--- config.mk ---
export PLATFORM = asap7
export DESIGN_NAME = io_interface_adapter
export DESIGN_NICKNAME = d
export VERILOG_FILES = /design/src/rtl/io_adapter_pkg.sv /design/src/rtl/io_adapter_timer.sv /design/src/rtl/io_interface_adapter.sv
export SDC_FILE = /design/constraint.sdc
export NUM_CORES = 1
export LEC_CHECK = 0
export ABC_AREA = 1
export BUFFER_PORTS_ARGS = -buffer_cell BUFx4_ASAP7_75t_R
export CAP_MARGIN = 20
export CORE_AREA = 0.8 0.8 9.7 9.9
export CORNER = TC
export CTS_CLUSTER_SIZE = 28
export DETAILED_ROUTE_END_ITERATION = 6
export DIE_AREA = 0 0 10.5 10.7
export MAX_ROUTING_LAYER = M5
export PLACE_DENSITY = 0.77
export SLEW_MARGIN = 20
export SYNTH_ARGS = -nofsm -noshare
export SYNTH_HDL_FRONTEND = slang
export SYNTH_SLANG_ARGS = --single-unit
export TNS_END_PERCENT = 30
--- constraint.sdc ---
# times in ps, capacitances in fF
create_clock -name clk -period 190 [get_ports clk]
set_clock_uncertainty 20 [all_clocks]
set_input_delay 19 -clock clk [delete_from_list [all_inputs] [get_ports clk]]
set_output_delay 19 -clock clk [all_outputs]
set_load 0.5 [all_outputs]
--- src/rtl/io_adapter_pkg.sv ---
// Register map and helpers shared by the I/O adapter and its timer.
// Latency: n/a (types and constants only).
// Backpressure: n/a.
package io_adapter_pkg;

   // Read addresses (register_select[3] = 0)
   localparam logic [3:0] RD_PORTB       = 4'h0;
   localparam logic [3:0] RD_PORTA       = 4'h1;
   localparam logic [3:0] RD_DDRB        = 4'h2;
   localparam logic [3:0] RD_DDRA        = 4'h3;
   localparam logic [3:0] RD_T1_LO       = 4'h4;
   localparam logic [3:0] RD_T1_HI       = 4'h5;
   localparam logic [3:0] RD_IFR         = 4'h6;
   localparam logic [3:0] RD_SCRATCH     = 4'h7;

   // Write addresses (register_select[3] = 1)
   localparam logic [3:0] WR_ORB         = 4'h8;
   localparam logic [3:0] WR_ORA         = 4'h9;
   localparam logic [3:0] WR_DDRB        = 4'hA;
   localparam logic [3:0] WR_DDRA        = 4'hB;
   localparam logic [3:0] WR_T1_LATCH_LO = 4'hC;
   localparam logic [3:0] WR_T1_LOAD_HI  = 4'hD;
   localparam logic [3:0] WR_IFR         = 4'hE;
   localparam logic [3:0] WR_SCRATCH     = 4'hF;

   localparam int IFR_T1_BIT = 6;

   // One bidirectional port: output register plus its direction mask
   typedef struct packed {
      logic [7:0] out_reg;
      logic [7:0] ddr;
   } port_t;

   // Output-configured bits reflect the output register, input bits the pins
   function automatic logic [7:0] port_composite(input port_t p, input logic [7:0] pins);
      return (p.out_reg & p.ddr) | (pins & ~p.ddr);
   endfunction

endpackage

--- src/rtl/io_adapter_timer.sv ---
// 16-bit one-shot down-counter with low-byte latch and sticky timeout flag.
// Latency: load of N on edge k raises flag on edge k+N+1.
// Backpressure: none; loads and clears are accepted every edge.
module io_adapter_timer
   import io_adapter_pkg::*;
(
   input  logic        clk,
   input  logic        reset,
   input  logic        load_lo,
   input  logic        load_hi,
   input  logic        clr_flag,
   input  logic [7:0]  data_in,
   output logic [15:0] count,
   output logic        flag
);

   logic [7:0] latch_lo;
   logic       running;

   // Low-byte latch, consumed when the high byte starts the count
   always_ff @(posedge clk) begin
      if (reset)
         latch_lo <= 8'h00;
      else if (load_lo)
         latch_lo <= data_in;
   end

   // Count/flag: reload beats expiry, expiry beats a software clear
   always_ff @(posedge clk) begin
      if (reset) begin
         count   <= 16'h0000;
         running <= 1'b0;
         flag    <= 1'b0;
      end else if (load_hi) begin
         count   <= {data_in, latch_lo};
         running <= 1'b1;
         flag    <= 1'b0;
      end else if (running && count == 16'h0000) begin
         running <= 1'b0;
         flag    <= 1'b1;
      end else begin
         if (running)
            count <= count - 16'd1;
         if (clr_flag)
            flag <= 1'b0;
      end
   end

endmodule

--- src/rtl/io_interface_adapter.sv ---
// Memory-mapped dual 8-bit parallel port with optional one-shot timer (IA_TIMER_EN).
// Latency: reads combinational; writes visible right after the enabling edge.
// Backpressure: none; a held write repeats every edge while chip_en is high.
module io_interface_adapter
   import io_adapter_pkg::*;
(
   input  logic       clk,
   input  logic       reset,
   input  logic       chip_en,
   input  logic [3:0] register_select,
   input  logic [7:0] data_in,
   output logic [7:0] data_out,
   input  logic [7:0] port_a_in,
   input  logic [7:0] port_b_in,
   output logic [7:0] port_a_out,
   output logic [7:0] port_b_out
);

   port_t      port_a;
   port_t      port_b;
   logic [7:0] scratch;
   logic       wr_en;
   logic       rd_en;
   logic [15:0] t1_count;
   logic        t1_flag;

   // Bit 3 of the address carries the access direction
   assign wr_en = chip_en &  register_select[3];
   assign rd_en = chip_en & ~register_select[3];

   // Port, direction and scratch registers; idempotent under a held write
   always_ff @(posedge clk) begin
      if (reset) begin
         port_a  <= '0;
         port_b  <= '0;
         scratch <= 8'h00;
      end else if (wr_en) begin
         case (register_select)
            WR_ORB:     port_b.out_reg <= data_in;
            WR_ORA:     port_a.out_reg <= data_in;
            WR_DDRB:    port_b.ddr     <= data_in;
            WR_DDRA:    port_a.ddr     <= data_in;
            WR_SCRATCH: scratch        <= data_in;
            default:    ;
         endcase
      end
   end

`ifdef IA_TIMER_EN
   logic t1_load_lo;
   logic t1_load_hi;
   logic t1_clr;

   assign t1_load_lo = wr_en && (register_select == WR_T1_LATCH_LO);
   assign t1_load_hi = wr_en && (register_select == WR_T1_LOAD_HI);
   assign t1_clr     = wr_en && (register_select == WR_IFR) && data_in[IFR_T1_BIT];

   io_adapter_timer u_timer (
      .clk      (clk),
      .reset    (reset),
      .load_lo  (t1_load_lo),
      .load_hi  (t1_load_hi),
      .clr_flag (t1_clr),
      .data_in  (data_in),
      .count    (t1_count),
      .flag     (t1_flag)
   );
`else
   assign t1_count = 16'h0000;
   assign t1_flag  = 1'b0;
`endif

   // Read mux; idle bus value is zero
   always_comb begin
      data_out = 8'h00;
      if (rd_en) begin
         case (register_select)
            RD_PORTB:   data_out = port_composite(port_b, port_b_in);
            RD_PORTA:   data_out = port_composite(port_a, port_a_in);
            RD_DDRB:    data_out = port_b.ddr;
            RD_DDRA:    data_out = port_a.ddr;
            RD_T1_LO:   data_out = t1_count[7:0];
            RD_T1_HI:   data_out = t1_count[15:8];
            RD_IFR:     data_out = {1'b0, t1_flag, 6'b000000};
            RD_SCRATCH: data_out = scratch;
            default:    data_out = 8'h00;
         endcase
      end
   end

   // Input-configured pins drive zero
   assign port_a_out = port_a.out_reg & port_a.ddr;
   assign port_b_out = port_b.out_reg & port_b.ddr;

endmodule

==> impl_results.md, run 1 <==
- Status: complete, but fails checks
- Failing checks: negative setup slack
- Area share of the largest cell type after synthesis: 0.296
- DP Worst Slack: -54.6 ps
- Root Buffer: BUFx2
- Clk slew on worst S/H paths: approximately 40 ps
- Layout filler cell count: ~420
- Critical path class: flip-flop to output pin
- Period utilization: 1.52
- Placed insts: 496
- Unique cell type count in the Yosys netlist: 24
- Routing usage on M2: 0.255
- Routed Antenna Nets: 0
- Peak supply drop: 0.00332 V
- Synth Register Bits: 40
- Final Hold Slack: 0.414 ps
- Total gr overflow: 0
- Peak Freq: around 3500 MHz
- DP Area: between 50 and 60 sq um
- HP Class: input port to flip-flop
- Cell taking the most area after synthesis: DFFHQNx1
- Max-slew violation count: 0
- Residual DRC count: 0
- Post-DP HPWL: 720 microns
- Count of final setup violators: 24
- Crit path DAT: 250 ps
- Share of layout cells above drive strength 1: 0.371
- CTS Buf Count: 5
- Antenna Cells: 0
- Number of synthesis warnings: 1
- DRT Wirelength: 943 microns
- Post-route insts no fill: between 500 and 600
- Row count: 33
- CP startpoint kind: flip-flop
- IO Port Bufs: 54
- Critical Path RT: 151 ps
- Power density over the cells: 9260 nW/um^2
- Async SR Flop Fraction: 0
- First-pass GRT wire length: 1570 microns
- Tot GR Track Use: 0.141
- Multi-input gate area: 24.3 sq um
- Critical Path Sink Type: output pin
- RSZ-0062 raised after global routing: yes
- Largest net degree at the start of global routing: 21
- Cells after synthesis: 329
- Routed WL per cell: approximately 1.8 microns
- Initial core utilization: 0.499
- Final WS setup: -98.6 ps
- Die width: 10.5 microns
- CTS tree: done
- Synth area leaders: DFFHQNx1 (30%), AOI21x1 (16%), NAND2x1 (7.3%)
- Syn Nets: 360
- Post-Syn Area: 39.4 sq um
- Layout area overhead: 37.6%
- Core area: 78.9 sq um
- Die Area: 112 sq um
- Avg Synthesized Cell Area: 0.120 sq um
- Sink Count: 40
- Clock Path Buffers: 2
- Slew @ Worst Pin: 103 ps
- Worst Path Max Fanout: 5
- Sequential share of the synthesized area: 0.296
- Final Hold Viols: 0
- Vias in the first global route: about 3300
- Worst skew pair latency: 55 ps
- I/O Pins: 55
- Routing usage on M4: 0.0224
- Vias post-DR: 3400
- Nets@finish: between 400 and 500
- Total power: roughly 0.50 mW
- Static leakage: 57.7 nW
- Max-slew headroom: 0.679
- Most frequent cell after synthesis: AOI21x1
- Most common flop cell mapped by yosys: DFFHQNx1
- Synth top cells by count: AOI21x1 (53), DFFHQNx1 (40), INVx1 (34)
- Clock period minus final worst setup slack: 289 ps
- H-Tree Depth: 2
- M3 GRT Util: 0.222
- Sequential standard cell area: 11.7 sq um
- Routability cong.: between 0.6 and 0.7
- Max Cap Violations: 0
- GRT busiest layer: M2
- Pre-antenna DRT Iters: 4
- DRT iter0 DRCs: 23
- Finished Cell Area: 54.2 sq um
- Die Y: 10.7 microns
- Routed vias/inst: ~6.6
==> sequential cells by signal (all words and copies together), names as in the netlist <==
signal and cells:
scratch 8, port_b 16, port_a 16
==> cells in the final DEF, fill, tap and decap left out, types with 7 or more instances in the layout <==
cell      instances
AO21x1           32
AOI21x1          53
BUFx2            16
BUFx3            56
BUFx4            30
BUFx4f           20
BUFx6f           21
DFFHQNx1         40
INVx1            34
NAND2x1          32
NAND3x1          13
NOR2x1           21
NOR2x2            7
OA21x2            8
OAI21x1          19
OR3x1            32
OR4x1             8
==> timing repair <==
action / 4_1_cts / 5_1_grt
setup buffers: 5 / 1
gates resized for setup: 38 / 6
pin swaps: 35 / 12
hold buffers: 9 / 0
setup endpoints to repair: 24 / 25
hold endpoints to repair: 19 / 0
==> area by class of cell <==
cell class	count	area share
flip-flops and latches	40	0.215
clock buffers	8	0.0116
well taps	66	0.0355
multi-input cells	232	0.448
repair buffers	135	0.257
inverters	38	0.0326
==> per-layer routing <==
metal	routed length, microns	up-vias
M1	-	1350
M2	363	1814
M3	472	201
M4	82	35
M5	24	0
M6	0	0
M7	0	-
==> worst max-delay path, stage by stage (launching register included) <==
cell and delay, ps:
DFFHQNx1 78, NAND2x1 24, OAI21x1 15, NAND2x1 14
NAND2x1 12, NOR2x1 13, AOI21x1 12, BUFx4f 23
==> final timing paths <==
check              from     endpoint  slack [ps]  cells past startpoint
min          data_in[3]   scratch[3]         0.4                      4
max           port_b[1]  data_out[1]         -99                      7
max reg2reg   port_b[6]    port_b[6]           6                      4
min reg2reg  scratch[0]   scratch[0]          48                      2
==> report_power, final <==
part / leakage (nW) / switching [mW] / internal (mW)
logic: 48.3 / 0.0625 / 0.0508
registers: 8.78 / 0.00303 / 0.252
clock network: 0.614 / 0.0861 / 0.0466
==> kinds of logic after synthesis <==
logic type      share of synthesized area
buf+inv                            0.0971
flops                               0.296
simple gates                        0.301
compound gates                      0.305
==> stage by stage <==
stage	setup TNS, ps	utilization
4_1_cts	-1296	0.682
5_1_grt	-1502	0.686
3_3_place_gp	-1394	0.647
6_report	-1304	0.686
3_5_place_dp	-1464	0.647
2_1_floorplan	-5.93	-
Power figures use the tool's default switching activity.
==> run 2: changes to the inputs <==
--- a/config.mk
+++ b/config.mk
@@ -16,5 +16,5 @@
 export MAX_ROUTING_LAYER = M5
 export PLACE_DENSITY = 0.77
-export SLEW_MARGIN = 20
+export SLEW_MARGIN = 0
 export SYNTH_ARGS = -nofsm -noshare
 export SYNTH_HDL_FRONTEND = slang
==> constraint.sdc (replaced) <==
# times in ps, capacitances in fF
create_clock -name clk -period 190 [get_ports clk]
set_clock_uncertainty 20 [all_clocks]
set_input_delay 0 -clock clk [delete_from_list [all_inputs] [get_ports clk]]
set_output_delay 0 -clock clk [all_outputs]
set_load 0.5 [all_outputs]
==> run 2 against run 1 <==
  * The run still ends with negative setup slack unresolved
  * Wire length rose by 0.85%
  * Core utilization increased by 0.74 points
  * First-iteration DRC count is 39% higher
  * Total power fell by 0.12%
  * Register-to-register slack gained 6 ps
  * Largest cell class unchanged
  * Largest power group unchanged
==> impl_results.md, run 2 (synthesis gave the netlist of run 1 again) <==
- Worst Path Max Fanout: 4
- Root Buffer: BUFx2
- Max-slew violation count: 0
- Most common cell after layout, fill and taps aside: BUFx3
- HP Class: input port to flip-flop
- Peak supply drop: about 0.0028 V
- Peak Freq: 3780 MHz
- Top Registers: port_a: 16 flops, port_b: 16 flops, scratch: 8 flops
- Die Area: 112 sq um
- CTS tree: done
- CP startpoint kind: flip-flop
- Routability cong.: 0.652
- Share of layout cells above drive strength 1: 0.384
- IO Port Bufs: 54
- Clk slew on worst S/H paths: about 38 ps
- Crit path DAT: about 240 ps
- Row count: 33
- Setup Total Neg Slack: -701 ps
- DRT Wirelength: 951 microns
- Top Layer Used: M5
- Total power: 0.501 mW
- Layout filler cell count: 438
- Nets@finish: 496
- Worst skew pair latency: 53 ps
- Total gr overflow: 0
- Reg2reg path depth: 4
- Final Hold Slack: about 1.1 ps
- Highest-count cells in the layout ignoring fill and taps: BUFx3 (57), AOI21x1 (53), DFFHQNx1 (40)
- Count of final setup violators: 23
- Initial core utilization: 0.499
- Clock Path Buffers: 2
- Vias in the first global route: 3327
- Pre-antenna DRT Iters: 4
- Core area: 78.9 sq um
- Max Cap Violations: 0
- Final Hold Viols: 0
- Routed vias/inst: 6.52
- M4 wire length: 85 microns
- Placed insts: 495
- Antenna Cells: 0
- Residual DRC count: 0
- Static leakage: around 58 nW
- Period utilization: 1.39
- Critical Path Sink Type: output pin
- Status: complete, but fails checks
- H-Tree Depth: 2
- DRT M2 WL: approximately 360 microns
- Clock period minus final worst setup slack: 264 ps
- CTS Buf Count: 5
- Largest net degree at the start of global routing: 24
- DRT iter0 DRCs: 32
- RSZ-0062 raised after global routing: yes
- First-pass GRT wire length: around 1500 microns
- Layout area overhead: 39.1%
- Tot GR Track Use: 0.140
- Die width: roughly 11 microns
- Critical Path RT: 170 ps
- Failing checks: negative setup slack
- Post-DP HPWL: 697 microns
- DP Worst Slack: -15.6 ps
- Routed WL per cell: 1.79 microns
- Slew @ Worst Pin: around 150 ps
- Sink Count: 40
- Max-slew headroom: 0.536
- I/O Pins: 55
- Routed Antenna Nets: 0
- Post-route insts no fill: 532
- Critical path class: flip-flop to output pin
- Final WS setup: -74.2 ps
- Hold-critical path depth: 5
- Vias post-DR: around 3500
- Power density over the cells: between 9000 and 10000 nW/um^2
- Die Y: 10.7 microns
- WL M3: 480 microns
==> run 2: cell count changes in the layout (fill, tap and decap cells not counted), sizes merged <==
cell,delta
BUF,+13
==> run 2: final timing paths <==
kind / startpoint / to / slack [ps]
worst max-delay path: port_a[7] / data_out[7] / -74
worst min-delay path: register_select[1] / port_b[15] / 1
worst max register to register: port_b[2] / port_b[2] / 12
worst min register to register: scratch[4] / scratch[4] / 47
==> run 2: worst max-delay path, cell delays in order (launching register included) <==
cell and delay [ps]:
DFFHQNx1 71, BUFx3 28, OAI21x1 14, NAND2x1 12, NAND2x1 14, NOR2x1 16, AOI21x1 17, BUFx4f 19
==> run 2: power breakdown <==
part	internal [mW]	leakage [nW]	switching, mW
Combinational	0.0539	48.6	0.0633
Clock	0.0467	0.614	0.0816
Sequential	0.252	8.78	0.00293
==> run 2: final cells by class <==
class,instances,area [sq um],share of cell area
clock buffer,8,0.627,0.0115
inverter,38,1.79,0.0328
multi-input combinational,232,24.0,0.439
sequential,40,11.7,0.213
tap,66,1.92,0.0352
timing repair buffer,148,14.7,0.268
==> run 2: per-layer routing <==
layer,global-route usage,up-vias
M6,-,0
M5,0.0247,0
M1,-,1376
M4,0.0191,41
M7,-,-
M2,0.244,1836
M3,0.230,213
==> run 2: repair_timing <==
| action | 4_1_cts | 5_1_grt |
|---|---|---|
| endpoints found under the setup margin | 24 | 24 |
| setup buffers | 5 | 1 |
| hold buffers | 22 | 1 |
| pin swaps | 43 | 19 |
| hold endpoints to repair | 40 | 1 |
| gates resized for setup | 27 | 10 |
==> run 2: through the flow <==
step	instance area, sq um	utilization
after global placement	51.1	0.647
after global routing	54.7	0.694
after floorplan	39.4	-
after CTS	54.2	0.687
final	54.7	0.694
after detailed placement	51.1	0.647
